This run uses the ASAP7 PDK with modified .lib files. The gates' delay, capacitance and power values were changed, so the results differ from those of the original ASAP7. The other PDK files (.lef, .gds, wire RC) are unchanged.

[src/rtl/combination_lock_fsm_param.sv]
// Parametrised rotary combination lock: N alternating-direction digits, Center at a final code, lockout after repeated failures.
// Optional auto-relock from OPEN is enabled by defining COMBO_LOCK_AUTO_RELOCK_EN.
module combination_lock_fsm_param #(
  parameter int                                NUM_DIGITS     = 2,
  parameter int                                COUNT_WIDTH    = 5,
  parameter logic [NUM_DIGITS*COUNT_WIDTH-1:0] COMBO          = {5'd7, 5'd13},
  parameter int                                FINAL_CODE     = 17,
  parameter int                                MAX_FAILS      = 3,
  parameter int                                LOCKOUT_CYCLES = 64,
  parameter int                                RELOCK_CYCLES  = 256
) (
  input  logic                   Clk,
  input  logic                   South,
  input  logic                   Right,
  input  logic                   Left,
  input  logic [COUNT_WIDTH-1:0] Count,
  input  logic                   Center,
  output logic [2:0]             state,
  output logic                   Locked,
  output logic                   Lockout,
  output logic [2:0]             digit_idx,
  output logic [3:0]             fail_count
);

  typedef enum logic [2:0] {
    IDLE    = 3'd0,
    ENTRY   = 3'd1,
    ARMED   = 3'd2,
    OPEN    = 3'd3,
    LOCKOUT = 3'd4
  } state_t;

  if (NUM_DIGITS < 1 || NUM_DIGITS > 8 || MAX_FAILS < 1 || MAX_FAILS > 15 ||
      LOCKOUT_CYCLES < 1 || RELOCK_CYCLES < 1) begin : g_bad_params
    $error("combination_lock_fsm_param: parameter out of range");
  end

  // Timers load N-1 on entry and leave when they read zero, giving exactly N cycles in the state.
  localparam int             LW        = (LOCKOUT_CYCLES > 1) ? $clog2(LOCKOUT_CYCLES) : 1;
  localparam logic [LW-1:0]  LOCK_LOAD = LW'(LOCKOUT_CYCLES - 1);
`ifdef COMBO_LOCK_AUTO_RELOCK_EN
  localparam int             RW          = (RELOCK_CYCLES > 1) ? $clog2(RELOCK_CYCLES) : 1;
  localparam logic [RW-1:0]  RELOCK_LOAD = RW'(RELOCK_CYCLES - 1);
  logic [RW-1:0]             relock_q, relock_d;
`endif

  state_t        state_q, state_d;
  logic [2:0]    idx_q, idx_d;
  logic [3:0]    fails_q, fails_d;
  logic [LW-1:0] lock_tmr_q, lock_tmr_d;

  logic right_only, left_only, any_dir, req_dir, opp_dir;
  logic digit_hit, last_digit, fail_hit;

  assign right_only = Right & ~Left;
  assign left_only  = Left & ~Right;
  assign any_dir    = right_only | left_only;
  assign req_dir    = idx_q[0] ? right_only : left_only;
  assign opp_dir    = idx_q[0] ? left_only : right_only;
  assign last_digit = (idx_q == 3'(NUM_DIGITS - 1));

  // NOTE: every signal written here gets a default first, so no path can infer a latch.
  always_comb begin
    digit_hit = 1'b0;
    for (int i = 0; i < NUM_DIGITS; i++) begin
      if (idx_q == 3'(i) && Count == COMBO[i*COUNT_WIDTH +: COUNT_WIDTH]) digit_hit = 1'b1;
    end
  end

  always_comb begin
    state_d    = state_q;
    idx_d      = idx_q;
    fails_d    = fails_q;
    lock_tmr_d = lock_tmr_q;
    fail_hit   = 1'b0;
`ifdef COMBO_LOCK_AUTO_RELOCK_EN
    relock_d   = relock_q;
`endif
    case (state_q)
      IDLE: begin
        if (right_only) begin
          state_d = ENTRY;
          idx_d   = 3'd0;
        end
      end
      ENTRY: begin
        if (req_dir && digit_hit) begin
          if (last_digit) begin
            state_d = ARMED;
            idx_d   = 3'd0;
          end else begin
            idx_d = idx_q + 3'd1;
          end
        end else if (opp_dir) begin
          fail_hit = 1'b1;
        end
      end
      ARMED: begin
        if (Center) begin
          if (Count == COUNT_WIDTH'(FINAL_CODE)) begin
            state_d = OPEN;
            fails_d = 4'd0;
`ifdef COMBO_LOCK_AUTO_RELOCK_EN
            relock_d = RELOCK_LOAD;
`endif
          end else begin
            fail_hit = 1'b1;
          end
        end
      end
      OPEN: begin
        if (any_dir) begin
          state_d = IDLE;
        end
`ifdef COMBO_LOCK_AUTO_RELOCK_EN
        else if (relock_q == '0) begin
          state_d = IDLE;
        end else begin
          relock_d = relock_q - 1'b1;
        end
`endif
      end
      LOCKOUT: begin
        if (lock_tmr_q == '0) begin
          state_d = IDLE;
          fails_d = 4'd0;
        end else begin
          lock_tmr_d = lock_tmr_q - 1'b1;
        end
      end
      default: begin
        state_d = IDLE;
        idx_d   = 3'd0;
      end
    endcase

    if (fail_hit) begin
      idx_d = 3'd0;
      if (fails_q + 4'd1 == 4'(MAX_FAILS)) begin
        state_d    = LOCKOUT;
        lock_tmr_d = LOCK_LOAD;
      end else begin
        state_d = IDLE;
        fails_d = (fails_q == 4'hF) ? fails_q : fails_q + 4'd1;
      end
    end
  end

  // NOTE: the reset branch is inside the clocked block, so South only acts on a rising Clk edge.
  always_ff @(posedge Clk) begin
    if (South) begin
      state_q    <= IDLE;
      idx_q      <= 3'd0;
      fails_q    <= 4'd0;
      lock_tmr_q <= '0;
      Locked     <= 1'b1;
      Lockout    <= 1'b0;
`ifdef COMBO_LOCK_AUTO_RELOCK_EN
      relock_q   <= '0;
`endif
    end else begin
      // NOTE: non-blocking updates keep every register reading the pre-edge value of the others.
      state_q    <= state_d;
      idx_q      <= idx_d;
      fails_q    <= fails_d;
      lock_tmr_q <= lock_tmr_d;
      Locked     <= (state_d != OPEN);
      Lockout    <= (state_d == LOCKOUT);
`ifdef COMBO_LOCK_AUTO_RELOCK_EN
      relock_q   <= relock_d;
`endif
    end
  end

  assign state      = state_q;
  assign digit_idx  = idx_q;
  assign fail_count = fails_q;

endmodule
[config.mk]
export PLATFORM = asap7
export DESIGN_NAME = combination_lock_fsm_param
export DESIGN_NICKNAME = d
export VERILOG_FILES = /design/src/rtl/combination_lock_fsm_param.sv
export SDC_FILE = /design/constraint.sdc
export NUM_CORES = 1
export LEC_CHECK = 0
export CAP_MARGIN = 20
export CORE_UTILIZATION = 45
export CORNER = WC
export CTS_BUF_LIST = BUFx8_ASAP7_75t_R BUFx16f_ASAP7_75t_R
export DETAILED_ROUTE_END_ITERATION = 16
export DONT_BUFFER_PORTS = 1
export GPL_TIMING_DRIVEN = 0
export PLACE_DENSITY = 0.71
export SLEW_MARGIN = 0
export SYNTH_ARGS = -nofsm -noshare
export SYNTH_HDL_FRONTEND = slang
export SYNTH_SLANG_ARGS = --single-unit
export WC_NLDM_LIB_FILES = /design/modified/asap7sc7p5t_AO_RVT_SS_nldm_211120.lib /design/modified/asap7sc7p5t_INVBUF_RVT_SS_nldm_220122.lib /design/modified/asap7sc7p5t_OA_RVT_SS_nldm_211120.lib /design/modified/asap7sc7p5t_SIMPLE_RVT_SS_nldm_211120.lib /design/modified/asap7sc7p5t_SEQ_RVT_SS_nldm_220123.lib
[constraint.sdc]
# times in ps, capacitances in fF
create_clock -name Clk -period 540 [get_ports Clk]
set_clock_uncertainty 10 [all_clocks]
set_input_delay 0 -clock Clk [delete_from_list [all_inputs] [get_ports Clk]]
set_output_delay 0 -clock Clk [all_outputs]
set_load 5 [all_outputs]
[asap7_excerpts/config.mk]
# From asap7/config.mk (excerpt)
# The design's config.mk overrides what is set with ?=.
export DONT_USE_CELLS          = *x1p*_ASAP7* *xp*_ASAP7*
export DONT_USE_CELLS          += SDF* ICG*
export IO_PLACER_H             ?= M4
export IO_PLACER_V             ?= M5
export MIN_ROUTING_LAYER       ?= M2
export MIN_CLK_ROUTING_LAYER   ?= M4
export MAX_ROUTING_LAYER       ?= M7
[asap7_excerpts/tech.lef]
# From asap7/lef/asap7_tech_1x_201209.lef (excerpt)
LAYER M1
  TYPE ROUTING ;
  DIRECTION VERTICAL ;
  PITCH 0.036 ;
  WIDTH 0.018 ;
END M1
LAYER M2
  TYPE ROUTING ;
  DIRECTION HORIZONTAL ;
  WIDTH 0.018 ;
  PITCH 0.045 0.036 ;
END M2
LAYER M3
  TYPE ROUTING ;
  DIRECTION VERTICAL ;
  PITCH 0.036 ;
  WIDTH 0.018 ;
END M3
LAYER M4
  TYPE ROUTING ;
  DIRECTION HORIZONTAL ;
  PITCH 0.048 ;
  WIDTH 0.024 ;
END M4
LAYER M5
  TYPE ROUTING ;
  DIRECTION VERTICAL ;
  PITCH 0.048 ;
  WIDTH 0.024 ;
END M5
LAYER M6
  TYPE ROUTING ;
  DIRECTION HORIZONTAL ;
  PITCH 0.064 ;
  WIDTH 0.032 ;
END M6
LAYER M7
  TYPE ROUTING ;
  DIRECTION VERTICAL ;
  PITCH 0.064 ;
  WIDTH 0.032 ;
  TYPE ROUTING ;
  DIRECTION VERTICAL ;
END M7
# From asap7/lef/asap7sc7p5t_28_R_1x_220121a.lef (excerpt)
SITE asap7sc7p5t
  CLASS CORE ;
  SIZE 0.054 BY 0.270 ;
END asap7sc7p5t
[asap7_excerpts/setRC.tcl]
# From asap7/setRC.tcl (excerpt)
# kohm/um and fF/um, for estimates until the routed wires are extracted.
set_layer_rc -layer M2 -resistance 4.62311E-02 -capacitance 1.84542E-01
set_layer_rc -layer M3 -resistance 3.63251E-02 -capacitance 1.53955E-01
set_layer_rc -layer M4 -resistance 2.03083E-02 -capacitance 1.89434E-01
set_layer_rc -layer M5 -resistance 1.93005E-02 -capacitance 1.71593E-01
set_layer_rc -layer M6 -resistance 1.18619E-02 -capacitance 1.76146E-01
set_layer_rc -layer M7 -resistance 1.25311E-02 -capacitance 1.47030E-01
set_wire_rc -signal -resistance 3.23151E-02 -capacitance 1.73323E-01
set_wire_rc -clock -resistance 5.13971E-02 -capacitance 1.44549E-01
[asap7_excerpts/modified/cells.lib]
/* modified .lib (not the original values) */
/* An excerpt, not the whole library; the values are the modified ones that the flow read. It holds,
   for a selection of cell families, the type with the most instances after synthesis of run 1. Some
   cells of the worst setup path after synthesis of run 1 are included. Some of that path's arcs
   have their delay table, with only the index points near the path's slews and loads. Of an arc's
   conditions, only those that set its delay on the path are kept. The other tables are samples, cut
   to their first index points. Units and nominal conditions, the same in each file, are given once.
   Everything else is left out. */
/* /design/modified/asap7sc7p5t_AO_RVT_SS_nldm_211120.lib (modified) */
library (asap7sc7p5t_AO_RVT_SS_nldm_211120) {
  delay_model : table_lookup;
  capacitive_load_unit (1,ff);
  leakage_power_unit : "1pW";
  time_unit : "1ps";
  voltage_unit : "1V";
  nom_voltage : 0.63;
  lu_table_template (delay_template_7x7_x1) {
    variable_1 : input_net_transition;
    variable_2 : total_output_net_capacitance;
  }
  power_lut_template (power_template_7x7_x1) {
    variable_1 : input_transition_time;
    variable_2 : total_output_net_capacitance;
  }
  cell (AO21x2_ASAP7_75t_R) {
    area : 0.10206;
    pin (Y) {
      direction : output;
      function : "(A1 * A2) + (B)";
      timing () {
        related_pin : "B";
        timing_sense : positive_unate;
        timing_type : combinational;
        when : "(!A1 * A2)";
        cell_fall (delay_template_7x7_x1) {
          index_1 ("20, 40, 80, 160");
          index_2 ("2.88, 5.76, 11.52");
          values ( \
            "63.5478, 75.2461, 95.5671", \
            "70.151, 81.7681, 102.099", \
            "81.2899, 93.238, 113.742", \
            "97.6581, 110.305, 131.197" \
          );
        }
      }
    }
    pin (A1) {
      direction : input;
      capacitance : 0.643691;
      rise_capacitance : 0.643691;
      fall_capacitance : 0.63503;
    }
    pin (A2) {
      direction : input;
      capacitance : 0.662107;
      rise_capacitance : 0.662107;
      fall_capacitance : 0.661977;
    }
    pin (B) {
      direction : input;
      capacitance : 0.66286;
      rise_capacitance : 0.658167;
      fall_capacitance : 0.66286;
    }
  }
  cell (AOI21x1_ASAP7_75t_R) {
    area : 0.11664;
    leakage_power () {
      value : 2116.26;
    }
    pin (Y) {
      direction : output;
      function : "(!A1 * !B) + (!A2 * !B)";
      internal_power () {
        related_pin : "B";
        when : "(!A1 * !A2)";
        rise_power (power_template_7x7_x1) {
          index_1 ("5, 10");
          index_2 ("0.36, 0.72");
          values ( \
            "0.174567, 0.176705", \
            "0.171559, 0.172692" \
          );
        }
      }
    }
    pin (A1) {
      direction : input;
      capacitance : 1.28681;
      rise_capacitance : 1.27601;
      fall_capacitance : 1.28681;
    }
    pin (A2) {
      direction : input;
      capacitance : 1.10669;
      rise_capacitance : 1.10669;
      fall_capacitance : 1.10388;
    }
    pin (B) {
      direction : input;
      capacitance : 1.33294;
      rise_capacitance : 1.33294;
      fall_capacitance : 1.3303;
    }
  }
}
/* /design/modified/asap7sc7p5t_INVBUF_RVT_SS_nldm_220122.lib (modified) */
library (asap7sc7p5t_INVBUF_RVT_SS_nldm_211120) {
  lu_table_template (delay_template_7x7_x1) {
    variable_1 : input_net_transition;
    variable_2 : total_output_net_capacitance;
  }
  cell (BUFx2_ASAP7_75t_R) {
    area : 0.0729;
    leakage_power () {
      value : 1244.69;
    }
    pin (Y) {
      direction : output;
      function : "A";
      timing () {
        related_pin : "A";
        timing_sense : positive_unate;
        timing_type : combinational;
        cell_rise (delay_template_7x7_x1) {
          index_1 ("5, 10");
          index_2 ("1.44, 2.88");
          values ( \
            "22.2105, 27.0314", \
            "23.9368, 28.7793" \
          );
        }
      }
    }
    pin (A) {
      direction : input;
      capacitance : 0.62806;
      rise_capacitance : 0.62806;
      fall_capacitance : 0.627905;
    }
  }
  cell (INVx1_ASAP7_75t_R) {
    area : 0.04374;
    leakage_power () {
      value : 558.655;
    }
    pin (Y) {
      direction : output;
      function : "!A";
    }
    pin (A) {
      direction : input;
      capacitance : 0.607704;
      rise_capacitance : 0.607704;
      fall_capacitance : 0.607018;
    }
  }
  cell (INVx3_ASAP7_75t_R) {
    area : 0.0729;
    pin (Y) {
      direction : output;
      function : "!A";
      timing () {
        related_pin : "A";
        timing_sense : negative_unate;
        timing_type : combinational;
        cell_fall (delay_template_7x7_x1) {
          index_1 ("40, 80, 160");
          index_2 ("5.76, 11.52");
          values ( \
            "39.8623, 55.238", \
            "54.7408, 75.8968", \
            "74.8577, 104.817" \
          );
        }
      }
    }
    pin (A) {
      direction : input;
      capacitance : 1.72428;
      rise_capacitance : 1.72428;
      fall_capacitance : 1.72179;
    }
  }
}
/* /design/modified/asap7sc7p5t_OA_RVT_SS_nldm_211120.lib (modified) */
library (asap7sc7p5t_OA_RVT_SS_nldm_211120) {
  lu_table_template (delay_template_7x7_x1) {
    variable_1 : input_net_transition;
    variable_2 : total_output_net_capacitance;
  }
  power_lut_template (power_template_7x7_x1) {
    variable_1 : input_transition_time;
    variable_2 : total_output_net_capacitance;
  }
  cell (OA21x2_ASAP7_75t_R) {
    area : 0.10206;
    leakage_power () {
      value : 1871.76;
    }
    pin (Y) {
      direction : output;
      function : "(A1 * B) + (A2 * B)";
      timing () {
        related_pin : "A1";
        timing_sense : positive_unate;
        timing_type : combinational;
        cell_rise (delay_template_7x7_x1) {
          index_1 ("5, 10");
          index_2 ("1.44, 2.88, 5.76");
          values ( \
            "28.6874, 34.1995, 43.8203", \
            "30.142, 35.6617, 45.2855" \
          );
        }
      }
      internal_power () {
        related_pin : "B";
        when : "(!A1 * A2)";
        rise_power (power_template_7x7_x1) {
          index_1 ("5, 10, 20");
          index_2 ("1.44, 2.88, 5.76");
          values ( \
            "0.0839689, 0.0876576, 0.0910943", \
            "0.0827941, 0.0863528, 0.0898487", \
            "0.0808097, 0.0840324, 0.0875234" \
          );
        }
      }
    }
    pin (A1) {
      direction : input;
      capacitance : 0.538655;
      rise_capacitance : 0.533748;
      fall_capacitance : 0.538655;
    }
    pin (A2) {
      direction : input;
      capacitance : 0.57007;
      rise_capacitance : 0.57007;
      fall_capacitance : 0.569252;
    }
    pin (B) {
      direction : input;
      capacitance : 0.558188;
      rise_capacitance : 0.558188;
      fall_capacitance : 0.551824;
    }
  }
}
/* /design/modified/asap7sc7p5t_SIMPLE_RVT_SS_nldm_211120.lib (modified) */
library (asap7sc7p5t_SIMPLE_RVT_SS_nldm_211120) {
  lu_table_template (delay_template_7x7_x1) {
    variable_1 : input_net_transition;
    variable_2 : total_output_net_capacitance;
  }
  cell (AND2x2_ASAP7_75t_R) {
    area : 0.08748;
    leakage_power () {
      value : 1332.49;
    }
    pin (Y) {
      direction : output;
      function : "(A * B)";
      timing () {
        related_pin : "A";
        timing_sense : positive_unate;
        timing_type : combinational;
        cell_rise (delay_template_7x7_x1) {
          index_1 ("5, 10");
          index_2 ("1.44, 2.88");
          values ( \
            "30.3148, 36.3933", \
            "31.8425, 37.9179" \
          );
        }
      }
    }
    pin (A) {
      direction : input;
      capacitance : 0.55937;
      rise_capacitance : 0.55937;
      fall_capacitance : 0.546442;
    }
    pin (B) {
      direction : input;
      capacitance : 0.612985;
      rise_capacitance : 0.61236;
      fall_capacitance : 0.612985;
    }
  }
  cell (NAND2x1_ASAP7_75t_R) {
    area : 0.08748;
    leakage_power () {
      value : 1254.48;
    }
    pin (Y) {
      direction : output;
      function : "(!A) + (!B)";
    }
    pin (A) {
      direction : input;
      capacitance : 0.878654;
      rise_capacitance : 0.878654;
      fall_capacitance : 0.847799;
    }
    pin (B) {
      direction : input;
      capacitance : 0.878222;
      rise_capacitance : 0.878134;
      fall_capacitance : 0.878222;
    }
  }
  cell (NAND2x2_ASAP7_75t_R) {
    area : 0.1458;
    pin (Y) {
      direction : output;
      function : "(!A) + (!B)";
      timing () {
        related_pin : "A";
        timing_sense : negative_unate;
        timing_type : combinational;
        cell_fall (delay_template_7x7_x1) {
          index_1 ("80, 160, 320");
          index_2 ("2.88, 5.76, 11.52");
          values ( \
            "47.2112, 62.1786, 87.0077", \
            "60.2344, 80.1267, 112.156", \
            "73.8793, 103.008, 146.66" \
          );
        }
      }
    }
    pin (A) {
      direction : input;
      capacitance : 1.70166;
      rise_capacitance : 1.70166;
      fall_capacitance : 1.64381;
    }
    pin (B) {
      direction : input;
      capacitance : 1.8154;
      rise_capacitance : 1.8154;
      fall_capacitance : 1.81321;
    }
  }
  cell (NOR2x1_ASAP7_75t_R) {
    area : 0.08748;
    leakage_power () {
      value : 770.942;
    }
    pin (Y) {
      direction : output;
      function : "(!A * !B)";
      timing () {
        related_pin : "A";
        timing_sense : negative_unate;
        timing_type : combinational;
        cell_rise (delay_template_7x7_x1) {
          index_1 ("5, 10");
          index_2 ("0.72, 1.44, 2.88");
          values ( \
            "15.3392, 20.4543, 30.5729", \
            "17.1345, 22.2875, 32.4477" \
          );
        }
      }
    }
    pin (A) {
      direction : input;
      capacitance : 0.902597;
      rise_capacitance : 0.876568;
      fall_capacitance : 0.902597;
    }
    pin (B) {
      direction : input;
      capacitance : 0.917428;
      rise_capacitance : 0.917428;
      fall_capacitance : 0.915774;
    }
  }
  cell (OR3x1_ASAP7_75t_R) {
    area : 0.08748;
    leakage_power () {
      value : 1117.62;
    }
    pin (Y) {
      direction : output;
      function : "(A) + (B) + (C)";
      timing () {
        related_pin : "A";
        timing_sense : positive_unate;
        timing_type : combinational;
        cell_fall (delay_template_7x7_x1) {
          index_1 ("40, 80");
          index_2 ("1.44, 2.88");
          values ( \
            "86.8178, 101.259", \
            "102.625, 117.393" \
          );
        }
      }
    }
    pin (A) {
      direction : input;
      capacitance : 0.680982;
      rise_capacitance : 0.680982;
      fall_capacitance : 0.680064;
    }
    pin (B) {
      direction : input;
      capacitance : 0.63352;
      rise_capacitance : 0.625343;
      fall_capacitance : 0.63352;
    }
    pin (C) {
      direction : input;
      capacitance : 0.634166;
      rise_capacitance : 0.623088;
      fall_capacitance : 0.634166;
    }
  }
  cell (XNOR2x2_ASAP7_75t_R) {
    area : 0.16038;
    leakage_power () {
      value : 3870.35;
    }
    pin (Y) {
      direction : output;
      function : "(A * B) + (!A * !B)";
      timing () {
        related_pin : "A";
        timing_sense : positive_unate;
        timing_type : combinational;
        when : "B";
        cell_rise (delay_template_7x7_x1) {
          index_1 ("5, 10");
          index_2 ("1.44, 2.88");
          values ( \
            "29.0033, 34.3559", \
            "30.207, 35.5614" \
          );
        }
      }
    }
    pin (A) {
      direction : input;
      capacitance : 1.09165;
      rise_capacitance : 1.09067;
      fall_capacitance : 1.09165;
    }
    pin (B) {
      direction : input;
      capacitance : 1.03914;
      rise_capacitance : 1.03914;
      fall_capacitance : 0.936114;
    }
  }
}
/* /design/modified/asap7sc7p5t_SEQ_RVT_SS_nldm_220123.lib (modified) */
library (asap7sc7p5t_SEQ_RVT_SS_nldm_220123) {
  lu_table_template (delay_template_7x7) {
    variable_1 : input_net_transition;
    variable_2 : total_output_net_capacitance;
  }
  power_lut_template (passive_power_template_7x1) {
    variable_1 : input_transition_time;
  }
  cell (DFFHQNx1_ASAP7_75t_R) {
    area : 0.2916;
    leakage_power () {
      value : 1763.01;
    }
    pin (QN) {
      direction : output;
      function : "IQN";
      timing () {
        related_pin : "CLK";
        timing_sense : non_unate;
        timing_type : rising_edge;
        cell_rise (delay_template_7x7) {
          index_1 ("5, 10");
          index_2 ("5.76, 11.52, 23.04");
          values ( \
            "128.885, 173.344, 259.855", \
            "130.996, 175.458, 261.969" \
          );
        }
      }
    }
    pin (CLK) {
      direction : input;
      capacitance : 0.522566;
      rise_capacitance : 0.522483;
      fall_capacitance : 0.522566;
      internal_power () {
        when : "(!D * !QN)";
        fall_power (passive_power_template_7x1) {
          index_1 ("5, 10, 20");
          values ( \
            "0.424224, 0.422247, 0.418396" \
          );
        }
      }
    }
    pin (D) {
      direction : input;
      capacitance : 0.613929;
      rise_capacitance : 0.613929;
      fall_capacitance : 0.606829;
    }
    ff (IQN,IQNN) {
      clocked_on : "CLK";
      next_state : "!D";
    }
  }
}
# results with the modified .lib
# After elaboration in Yosys (flattened, before gate mapping)
# Index checks and enable logic that the tools add are counted.
# Widths: inputs -> output; s select.
# classes
n_addsub	3
n_eq_ne	15
bitwise	6
reduce_logical	9
mux	34
# op_table
op	n
$mux 3	12
$mux 4	6
$mux 6	4
$pmux 3 s5	1
$pmux 3 s3	1
$mux 1	8
$pmux 4 s2	1
$eq 3x1->1 const B	2
$eq 3x2->1 const B	2
$eq 3x3->1 const B	2
$logic_not 3->1	2
$logic_not 6->1	1
$sub 6x1->6 const B	1
$eq 5x3->1 const B	1
$eq 5x4->1 const B	1
$eq 5x5->1 const B	1
$add 4x1->4 const B	1
$eq 4x2->1 const B	1
$eq 4x4->1 const B	1
$ne 2x2->1 const B	2
$add 3x1->3 const B	1
$logic_and 1x1->1	3
$ne 3x2->1 const B	1
$ne 3x3->1 const B	1
other kinds (7)	10
# totals
regBits	18
output_inout_bits	12
inputBits	10

# Depth between registers and ports, before layout
# Gate-level depths: netlist of run 1.
# logic_depth
word_depth	9
mapped_depth	6

# Worst setup path before layout of run 1
# Ideal clock, no wire load.
# synth_timing
path_kind	reg2reg
startpoint	reg state_q[1] (netlist: state[1])
endpoint	reg Lockout
stages_incl_launch_ff	7
synth_period_minus_slack_ps	607.3
t_arrival_ps	561.7
required_time_ps	494.4
setup_slack_ps	-67.3
cell_sequence	DFFHQNx1 > INVx3 > OR3x1 > AO21x2 > NAND2x2 > NAND2x2 > AOI21x1
# synth_via
elab_chain_len	5
word_cells_on_any_way	16
cone_classes	eq/ne: 5; mux: 10; reduce/logical: 1
# synth_lines
element	line_no	rtl
start, declared	47	state_t state_q, state_d;
start signal, assigned	163	state_q <= state_d;
$mux 3 (on tied branches)	100, 88	
$mux 3 (on tied branches)	99, 87	
$pmux 3 s5	79	case (state_q)
$mux 3 *	137	if (fail_hit) begin
$eq 3x3->1 *	168	Lockout <= (state_d == LOCKOUT);
end signal, assigned	168	
end, declared	20	output logic Lockout,
# Every way passes the cells marked *; elsewhere a longest branch is shown, timed or not.
# A chain may end at the register's enable or synchronous reset.

# Use of the excerpt's cells after synthesis of run 1
# synth_cells_by_type
cell	n	total_area_um2
INVx1	18	0.787
DFFHQNx1	17	4.957
AOI21x1	8	0.933
OA21x2	8	0.816
AND2x2	8	0.700
NOR2x1	4	0.350
OR3x1	4	0.350
NAND2x1	3	0.262
NAND2x2	2	0.292
BUFx2	2	0.146
INVx3	2	0.146
XNOR2x2	1	0.160
AO21x2	1	0.102
types not in the excerpt (15)	44	4.724
total	122	14.726

# Cell delays on the worst setup path before layout of run 1
# Ideal clock, no wire load.
# synth_launch
path_kind	reg2reg
launch_clock_arrival_ps	0.0
# synth_arcs
cell	pins	edges	in_slew_ps	load_fF	arc_delay_ps
DFFHQNx1	CLK to QN	rise to rise	0.0	6.18	130.0
INVx3	A to Y	rise to fall	120.3	6.23	66.9
OR3x1	A to Y	fall to fall	73.0	2.72	112.9
AO21x2	B to Y	fall to fall	63.5	4.01	81.3
NAND2x2	B to Y	fall to rise	41.9	4.10	56.9
NAND2x2	A to Y	rise to fall	89.2	9.01	78.7
AOI21x1	A1 to Y	fall to rise	93.5	0.61	34.9
# synth_capture
t_arrival_ps	561.7
required_time_ps	494.4
setup_slack_ps	-67.3

# results with the modified .lib
==> metrics.yaml, run 1 <==
clock_tree:
  cts_tree: "built"
  clock_latency_ps: 58
  htree_num_levels: 1
  cts_buffers: 3
  cts_buffer_depth: 2
  clk_pin_slew_ps: 21
  cts_sinks: 17
  cts_root_buf: "BUFx8"
logic_synthesis:
  yosys.area.top_type: "DFFHQNx1"
  synth_area_leaders: "DFFHQNx1 (34%), AOI21x1 (6.3%), OA21x2 (5.5%), INVx1 (5.3%), AND2x2 (4.8%)"
  synthesis.area_um2: 14.7
  yosysTopAreaCellShare_pct: 33.7
  ys_types: 28
  syn-mean-instance-area_um2: 0.121
  yosysSeqAreaShare_pct: 33.7
  synth-seq-cells: 17
  yosysWarnings: 1
  synth_fp_nets: 132
  syn_inst: 122
global_route:
  first_global_vias: 1146
  grt_overflow: 0
  grt_max_degree: 11
  grt_util_all_layers_pct: 6.06
  grt_pass1_wl_um: 468
routing:
  drt-wirelength-per-cell_um: 1.55
  detail-route-antenna-nets: 0
  viasPerCell: 6.36
  first_pass_iters: 2
  m4_length_um: 26
  wl_m2_um: 94
  wl_um: 279
  m3_length_um: 146
  drt-initial-drc-count: 10
  vias: 1145
  drc_errors: 0
timing:
  drv_slew: 0
  fin_crit_ps: 558
  finalCritPeriodShare_pct: 103
  tightest_slew_ps: 193
  rsz0062_at_grt: "yes"
  hold_viol: 0
  relSlewSlack_pct: 39.5
  max_freq_ghz: 1.79
  worst_slack_ps: -18.0
  setup-violations-final: 10
place:
  place_hpwl_um: 206
  placed_area_um2: 15.9
  placed_cells: 162
  gp_congestion: 0.545
  io_buffers: 0
floorplanning:
  core_um2: 30.6
  rows: 20
  die_area_um2: 59.6
  die_w_um: 7.72
  ios: 22
  die_height_um: 7.72
  initial_core_util_pct: 48.1
cells_and_area:
  fin_cells: 180
  area_growth_pct: 20.4
  antenna_cells: 0
  fin_nets: 151
  layout-drive-gt1-share_pct: 37.1
  design_area_um2: 17.7
  fillers: 159
pwr:
  power.leakage_nw: 187
  peakVddDrop_mv: 2.02
  p_total_mw: 0.0562
  p_per_area_nw_per_um2: 3170
job:
  drv_cap: 0
min_path:
  min_path_cells: 4
  hold_path_class: "in -> reg"
critical_path:
  start_kind: "flop"
  worstSetupPathType: "reg -> reg"
  cp.required_ps: 568
  end_kind: "flop"
  arrival_ps: 586
  rr_worst_depth: 6
  critPathMaxFanout: 6
status:
  violations: "negative setup slack"
  outcome: "complete, but fails checks"
[cell usage after synthesis]
library cell and n:
AO22x1 1, INVx3 2, AO32x1 3, AO21x1 7
XNOR2x2 1, NAND2x2 2, OAI21x1 2, DFFHQNx1 17
AND4x1 4, AND3x1 7, NOR3x1 1, BUFx2 2
OAI22x1 1, AOI21x1 8, NOR2x1 4, OR4x1 1
AND5x1 5, INVx1 18, OA211x2 3, OR3x1 4
AOI211x1 2, AO21x2 1, AND2x2 8, NAND2x1 3
OA21x2 8, NAND3x1 2, INVx2 4, OR5x2 1
[metal layers]
layer  global-route usage (%)  part of all wire (%)  vias to the layer above
M7                          0                     0                        -
M6                          0                     0                        0
M5                       1.36                   3.6                        0
M4                       3.57                   9.3                       15
M3                       13.8                    52                       56
M2                       10.5                    34                      608
M1                          -                     -                      466
[cell usage in the layout, fill, tap and decap left out]
| master | instances |
|---|---|
| AND5x1 | 5 |
| AND2x2 | 8 |
| AO22x1 | 1 |
| OA211x2 | 3 |
| BUFx8 | 3 |
| AO32x1 | 3 |
| NOR2x2 | 1 |
| AND4x1 | 4 |
| NOR3x1 | 1 |
| NAND2x1 | 3 |
| OR5x2 | 1 |
| NAND3x1 | 2 |
| BUFx3 | 2 |
| XNOR2x2 | 1 |
| AOI21x1 | 8 |
| DFFHQNx1 | 16 |
| OAI22x1 | 1 |
| INVx2 | 2 |
| AOI211x1 | 2 |
| BUFx6f | 1 |
| INVx3 | 4 |
| OR3x1 | 4 |
| NOR2x1 | 3 |
| AND3x1 | 7 |
| AO21x1 | 7 |
| DFFHQNx2 | 1 |
| OAI21x1 | 2 |
| INVx4 | 1 |
| INVx1 | 18 |
| BUFx2 | 13 |
| OR4x1 | 1 |
| AO21x2 | 1 |
| OA21x2 | 8 |
| NAND2x2 | 2 |
[worst paths after layout]
| kind | end | startpoint | slack [ps] |
|---|---|---|---|
| worst max register to register | fail_count[2] | Lockout | -18 |
| worst max-delay path | fail_count[2] | Lockout | -18 |
| worst min register to register | fail_count[3] | fail_count[3] | 117 |
| worst min-delay path | fail_count[1] | South | 3 |
[area by class of cell]
cell class	count	area, um^2	area share [%]
Buffer	2	0.146	0.822
Clock inverter	1	0.0729	0.411
Inverter	24	1.21	6.83
Multi-Input combinational cell	79	8.51	48.0
Clock buffer	3	0.525	2.96
Tap cell	40	1.17	6.58
Timing Repair Buffer	14	1.12	6.33
Sequential cell	17	4.97	28.0
[registers in the layout, summed over array words and instances (netlist names)]
register / flops
lock_tmr_q: 6
Lockout: 1
digit_idx: 3
state: 2
fail_count: 4
Locked: 1
[stage by stage]
| step | worst slack, ps | TNS [ps] | util [%] | hold slack [ps] |
|---|---|---|---|---|
| after floorplan | -66.5 | -598 | - | 12.8 |
| after global placement | -109 | -1042 | 51.9 | 18.2 |
| after detailed placement | -110 | -1038 | 51.9 | 18.9 |
| after CTS | -18.0 | -151 | 57.2 | 1.21 |
| after global routing | -34.6 | -319 | 57.9 | 5.52 |
| final | -18.0 | -153 | 57.9 | 2.63 |
[worst max-delay path, cell delays in order (launching register included)]
cell and delay (ps):
DFFHQNx1 108, INVx3 61, OR5x2 169, NAND2x2 76, BUFx3 41, AO21x1 34, OA211x2 38
[power breakdown]
part	internal, mW	switching, mW	leakage, nW
logic	0.00195	0.00365	155
clock network	0.0105	0.0117	7.37
registers	0.0279	0.000256	24.7
[cell families (layout without fill, tap and decap cells)]
family | after synthesis | in the layout | share of synthesized area, %
and+or+nand+nor | 42 | 42 | 29.0
AOI/OAI and AO/OA | 36 | 36 | 27.3
buffers and inverters | 26 | 44 | 8.91
DFF | 17 | 17 | 33.7
xor gates and xnor gates | 1 | 1 | 1.09
[repair_timing]
| item | in CTS | in global routing |
|---|---|---|
| hold endpoints to repair | 11 | 0 |
| endpoints found under the setup margin | 13 | 11 |
| pin swaps | 6 | 11 |
| gates resized for setup | 5 | 0 |
| hold buffers | 2 | 0 |
| setup buffers | 9 | 3 |
Power figures use the tool's default switching activity.
==> run 2, diff against run 1 <==
--- a/config.mk
+++ b/config.mk
@@ -6,13 +6,13 @@
 export NUM_CORES = 1
 export LEC_CHECK = 0
 export CAP_MARGIN = 20
-export CORE_UTILIZATION = 45
+export CORE_UTILIZATION = 55
 export CORNER = WC
 export CTS_BUF_LIST = BUFx8_ASAP7_75t_R BUFx16f_ASAP7_75t_R
 export DETAILED_ROUTE_END_ITERATION = 16
 export DONT_BUFFER_PORTS = 1
 export GPL_TIMING_DRIVEN = 0
-export PLACE_DENSITY = 0.71
+export PLACE_DENSITY = 0.83
 export SLEW_MARGIN = 0
 export SYNTH_ARGS = -nofsm -noshare
 export SYNTH_HDL_FRONTEND = slang
# results with the modified .lib
==> metrics.yaml, run 2 (synthesis results as in run 1) <==
timing:
  hold_viol: 0
  worst_slack_ps: -18.1
  rsz0062_at_grt: "yes"
  relSlewSlack_pct: 40.3
  setup-violations-final: 11
  drv_slew: 0
  fin_crit_ps: 558
  max_freq_ghz: 1.79
  tightest_slew_ps: 191
  finalCritPeriodShare_pct: 103
clock_tree:
  cts_root_buf: "BUFx8"
  htree_num_levels: 1
  clk_pin_slew_ps: 20
  cts_buffers: 3
  clock_latency_ps: 58
  cts_sinks: 17
  cts_tree: "built"
  cts_buffer_depth: 2
routing:
  m4_length_um: 34
  detail-route-antenna-nets: 0
  vias: 1154
  wl_um: 279
  wl_m2_um: 90
  m3_length_um: 136
  viasPerCell: 6.63
  first_pass_iters: 4
  drt-wirelength-per-cell_um: 1.60
  drc_errors: 0
  drt-initial-drc-count: 26
place:
  gp_congestion: 0.488
  place_hpwl_um: 203
  placed_area_um2: 15.8
  placed_cells: 158
  io_buffers: 0
critical_path:
  r2r_start: "state[1]"
  critPathMaxFanout: 7
  worstSetupStartpoint: "state[1]"
  arrival_ps: 576
  end_kind: "flop"
  cp.required_ps: 558
  worstSetupPathType: "reg -> reg"
  start_kind: "flop"
floorplanning:
  die_w_um: 7.17
  ios: 22
  core_um2: 24.9
  rows: 18
  die_height_um: 7.17
  initial_core_util_pct: 59.1
  die_area_um2: 51.5
global_route:
  grt_pass1_wl_um: 476
  grt_util_all_layers_pct: 7.44
  grt_overflow: 0
  grt_max_degree: 11
  first_global_vias: 1153
cells_and_area:
  fin_nets: 149
  fin_cells: 174
  final_util_pct: 69.9
  largest_register: "lock_tmr_q"
  final_cell_mix: "INVx1 (19), DFFHQNx1 (16), BUFx2 (12)"
  area_growth_pct: 18.3
  fillers: 129
  layout_commonest_cell: "INVx1"
  layout-drive-gt1-share_pct: 35.5
  antenna_cells: 0
  design_area_um2: 17.4
  largest_register_ffs: 6
min_path:
  min_from: "Right"
  hold_path_class: "in -> reg"
pwr:
  peakVddDrop_mv: 2.00
  p_per_area_nw_per_um2: 3140
  power.leakage_nw: 183
status:
  violations: "negative setup slack"
  outcome: "complete, but fails checks"
job:
  drv_cap: 0
## run 2: metrics by stage
| stage | power, mW | hold WS, ps | setup WS [ps] | TNS [ps] |
|---|---|---|---|---|
| 2_1_floorplan | 0.0335 | 12.8 | -66.5 | -598 |
| 3_3_place_gp | 0.0339 | 17.7 | -99.5 | -929 |
| 3_5_place_dp | 0.0340 | 15.7 | -112 | -1061 |
| 4_1_cts | 0.0550 | 16.4 | -17.2 | -127 |
| 5_1_grt | 0.0561 | 19.4 | -31.5 | -298 |
| 6_report | 0.0547 | 19.3 | -18.1 | -154 |
## run 2: layout make-up
| cell class | count | area (um^2) | share of cell area, % |
|---|---|---|---|
| well taps | 36 | 1.05 | 6.03 |
| multi-input cells | 79 | 8.51 | 48.9 |
| flip-flops and latches | 17 | 4.97 | 28.5 |
| repair buffers | 12 | 0.962 | 5.52 |
| clock buffers | 3 | 0.525 | 3.01 |
| plain buffers | 2 | 0.146 | 0.837 |
| clock inverters | 1 | 0.0437 | 0.251 |
| inverters | 24 | 1.21 | 6.95 |
## run 2: worst max-delay path, stage by stage, from the launching register on
cell,delay [ps]
DFFHQNx2,130
BUFx2,45
OR5x2,158
NAND2x2,79
NAND2x2,41
BUFx6f,38
AOI21x1,25
## run 2: routing by layer
metal	vias to the layer above	share of wire [%]	track usage, %
M7	-	0	0
M6	0	0	0
M5	0	6.1	3.55
M4	20	12	3.64
M3	80	49	15.3
M2	592	32	14.0
M1	462	-	-
## run 2: worst paths after layout
path         slack [ps]  depth (start not counted)       endpoint
max reg2reg         -18                          6  lock_tmr_q[3]
max                 -18                          6  lock_tmr_q[3]
min                  19                          3   digit_idx[2]
min reg2reg         114                          1  fail_count[3]
## run 2: repair_timing
item                                   CTS  global route
resized for setup                        5             0
setup buffers                            8             1
hold buffers                             3             0
endpoints found under the hold margin   11             0
setup endpoints to repair               12            11
pin swaps                                7             5
cloned                                   0             0
## run 2: report_power, final
| part | switching, mW | total [mW] | internal (mW) |
|---|---|---|---|
| sequential | 0.000217 | 0.0282 | 0.0280 |
| combinational | 0.00368 | 0.00568 | 0.00184 |
| clock | 0.0106 | 0.0208 | 0.0102 |
==> run 3, diff against run 2 <==
==> constraint.sdc (replaced) <==
# times in ps, capacitances in fF
create_clock -name Clk -period 540 [get_ports Clk]
set_clock_uncertainty 10 [all_clocks]
set_input_delay 0 -clock Clk [delete_from_list [all_inputs] [get_ports Clk]]
set_output_delay 0 -clock Clk [all_outputs]
set_load 0.5 [all_outputs]
# results with the modified .lib
==> metrics.yaml, run 3 (synthesis results as in run 1) <==
critical_path:
  start_kind: "flop"
  worstSetupStartpoint: "state[1]"
  crit_buf_inv: 2
  end_kind: "flop"
  critPathMaxFanout: 7
  arrival_ps: 561
  crit_chain: "BUFx3, OR5x2, NAND2x2, NAND2x2, BUFx6f, AOI21x1"
  cp.required_ps: 558
  max_stage_delay_ps: 162
  path_common_cell: "NAND2x2"
  crit_path_top_delay_cell: "OR5x2"
  cp_top_family: "simple AND/OR/NAND/NOR gates"
  r2r_start: "state[1]"
  worstSetupPathType: "reg -> reg"
routing:
  drt-wirelength-per-cell_um: 1.61
  m3_length_um: 135
  vias: 1150
  first_pass_iters: 3
  m4_length_um: 32
  routed.top_layer: "M5"
  wl_um: 281
  viasPerCell: 6.57
  drc_errors: 0
  detail-route-antenna-nets: 0
  drt-initial-drc-count: 17
  wl_m2_um: 97
pwr:
  switchingPower_mw: 0.0148
  clkPwrFrac_pct: 39.6
  combPwrFrac_pct: 9.6
  p_per_area_nw_per_um2: 3150
  p_seq_share_pct: 50.8
  swShare_pct: 26.9
  intPower_mw: 0.0402
  peakVddDrop_mv: 2.38
  power.leakage_nw: 186
  p_total_mw: 0.0552
timing:
  max_freq_ghz: 1.84
  hold_viol: 0
  worst_slack_ps: -2.73
  setup-violations-final: 8
  drv_slew: 0
  rsz0062_at_grt: "yes"
  relSlewSlack_pct: 62.3
  fin_crit_ps: 543
  tightest_slew_ps: 121
  setup_tns_ps: -15.8
  finalCritPeriodShare_pct: 101
cells_and_area:
  antenna_cells: 0
  layout-drive-gt1-share_pct: 36.7
  area_growth_pct: 19.0
  largest_register_ffs: 6
  layout_commonest_cell: "INVx1"
  largest_register: "lock_tmr_q"
  fin_nets: 150
  final_cell_mix: "INVx1 (18), DFFHQNx1 (16), BUFx2 (10)"
clock_tree:
  cts_buffers: 3
  cts_root_buf: "BUFx8"
  cts_buffer_depth: 2
  clk_pin_slew_ps: 21
  clock_latency_ps: 58
  htree_num_levels: 1
  cts_tree: "built"
  cts_sinks: 17
place:
  dp_slack_ps: -72.5
  place_hpwl_um: 204
  gp_congestion: 0.495
  io_buffers: 0
floorplanning:
  ios: 22
  initial_core_util_pct: 59.1
  die_area_um2: 51.5
  die_w_um: 7.17
  core_um2: 24.9
  die_height_um: 7.17
  rows: 18
min_path:
  min_from: "South"
  hold_path_class: "in -> reg"
global_route:
  grt_overflow: 0
  grt_max_degree: 11
  grt_pass1_wl_um: 483
  grt_util_all_layers_pct: 7.44
  first_global_vias: 1116
status:
  violations: "negative setup slack"
  outcome: "complete, but fails checks"
job:
  drv_cap: 0
-- run 3: cell types whose count changed in the layout (fill, tap and decap cells not counted), sizes merged --
cell | previous run | this run
BUF | 17 | 18
-- run 3: worst paths after layout --
kind | to | slack, ps | cells after the start
max reg2reg | lock_tmr_q[2] | -3 | 6
min reg2reg | digit_idx[1] | 114 | 2
max | lock_tmr_q[2] | -3 | 6
min | fail_count[1] | 3 | 4
-- run 3: per-layer routing --
metal / global-route usage [%] / vias up
M1: - / 464
M2: 14.5 / 599
M3: 15.4 / 69
M4: 3.14 / 18
M5: 3.21 / 0
M6: 0 / 0
M7: 0 / -
-- run 3: repair_timing --
item	CTS	global route
setup buffers	9	1
hold endpoints to repair	11	0
gates resized for setup	2	1
setup endpoints to repair	11	11
pin swaps	4	10
hold buffers	3	0
cloned	0	0
-- run 3: tightest hold or removal path: stages --
cell and delay [ps]:
BUFx2 20, INVx1 21, BUFx2 31, OA21x2 23
-- run 3: power by group through the flow --
stage	sequential, mW	clock [mW]	combinational (mW)
2_1_floorplan	0.0291	0	0.00397
3_3_place_gp	0.0292	0	0.00437
3_5_place_dp	0.0292	0	0.00438
4_1_cts	0.0281	0.0221	0.00523
5_1_grt	0.0281	0.0229	0.00554
6_report	0.0281	0.0219	0.00529
-- run 3: stage by stage --
| stage | instance area, um^2 | cells | utilization [%] | hold slack (ps) |
|---|---|---|---|---|
| after global routing | 17.5 | 175 | 70.3 | 6.17 |
| after CTS | 17.4 | 174 | 69.9 | 0.206 |
| after global placement | 15.8 | 158 | 63.3 | 17.4 |
| after detailed placement | 15.8 | 158 | 63.3 | 16.9 |
| after floorplan | 14.7 | 122 | - | 12.8 |
| final | 17.5 | 175 | 70.3 | 2.68 |
-- run 3: final cells by class --
type / instances / area [um^2]
sequential: 17 / 4.97
fill: 125 / 7.41
clock buffer: 3 / 0.525
multi-input combinational: 79 / 8.51
buffer: 2 / 0.146
tap: 36 / 1.05
inverter: 24 / 1.17
clock inverter: 1 / 0.0729
timing repair buffer: 13 / 1.08
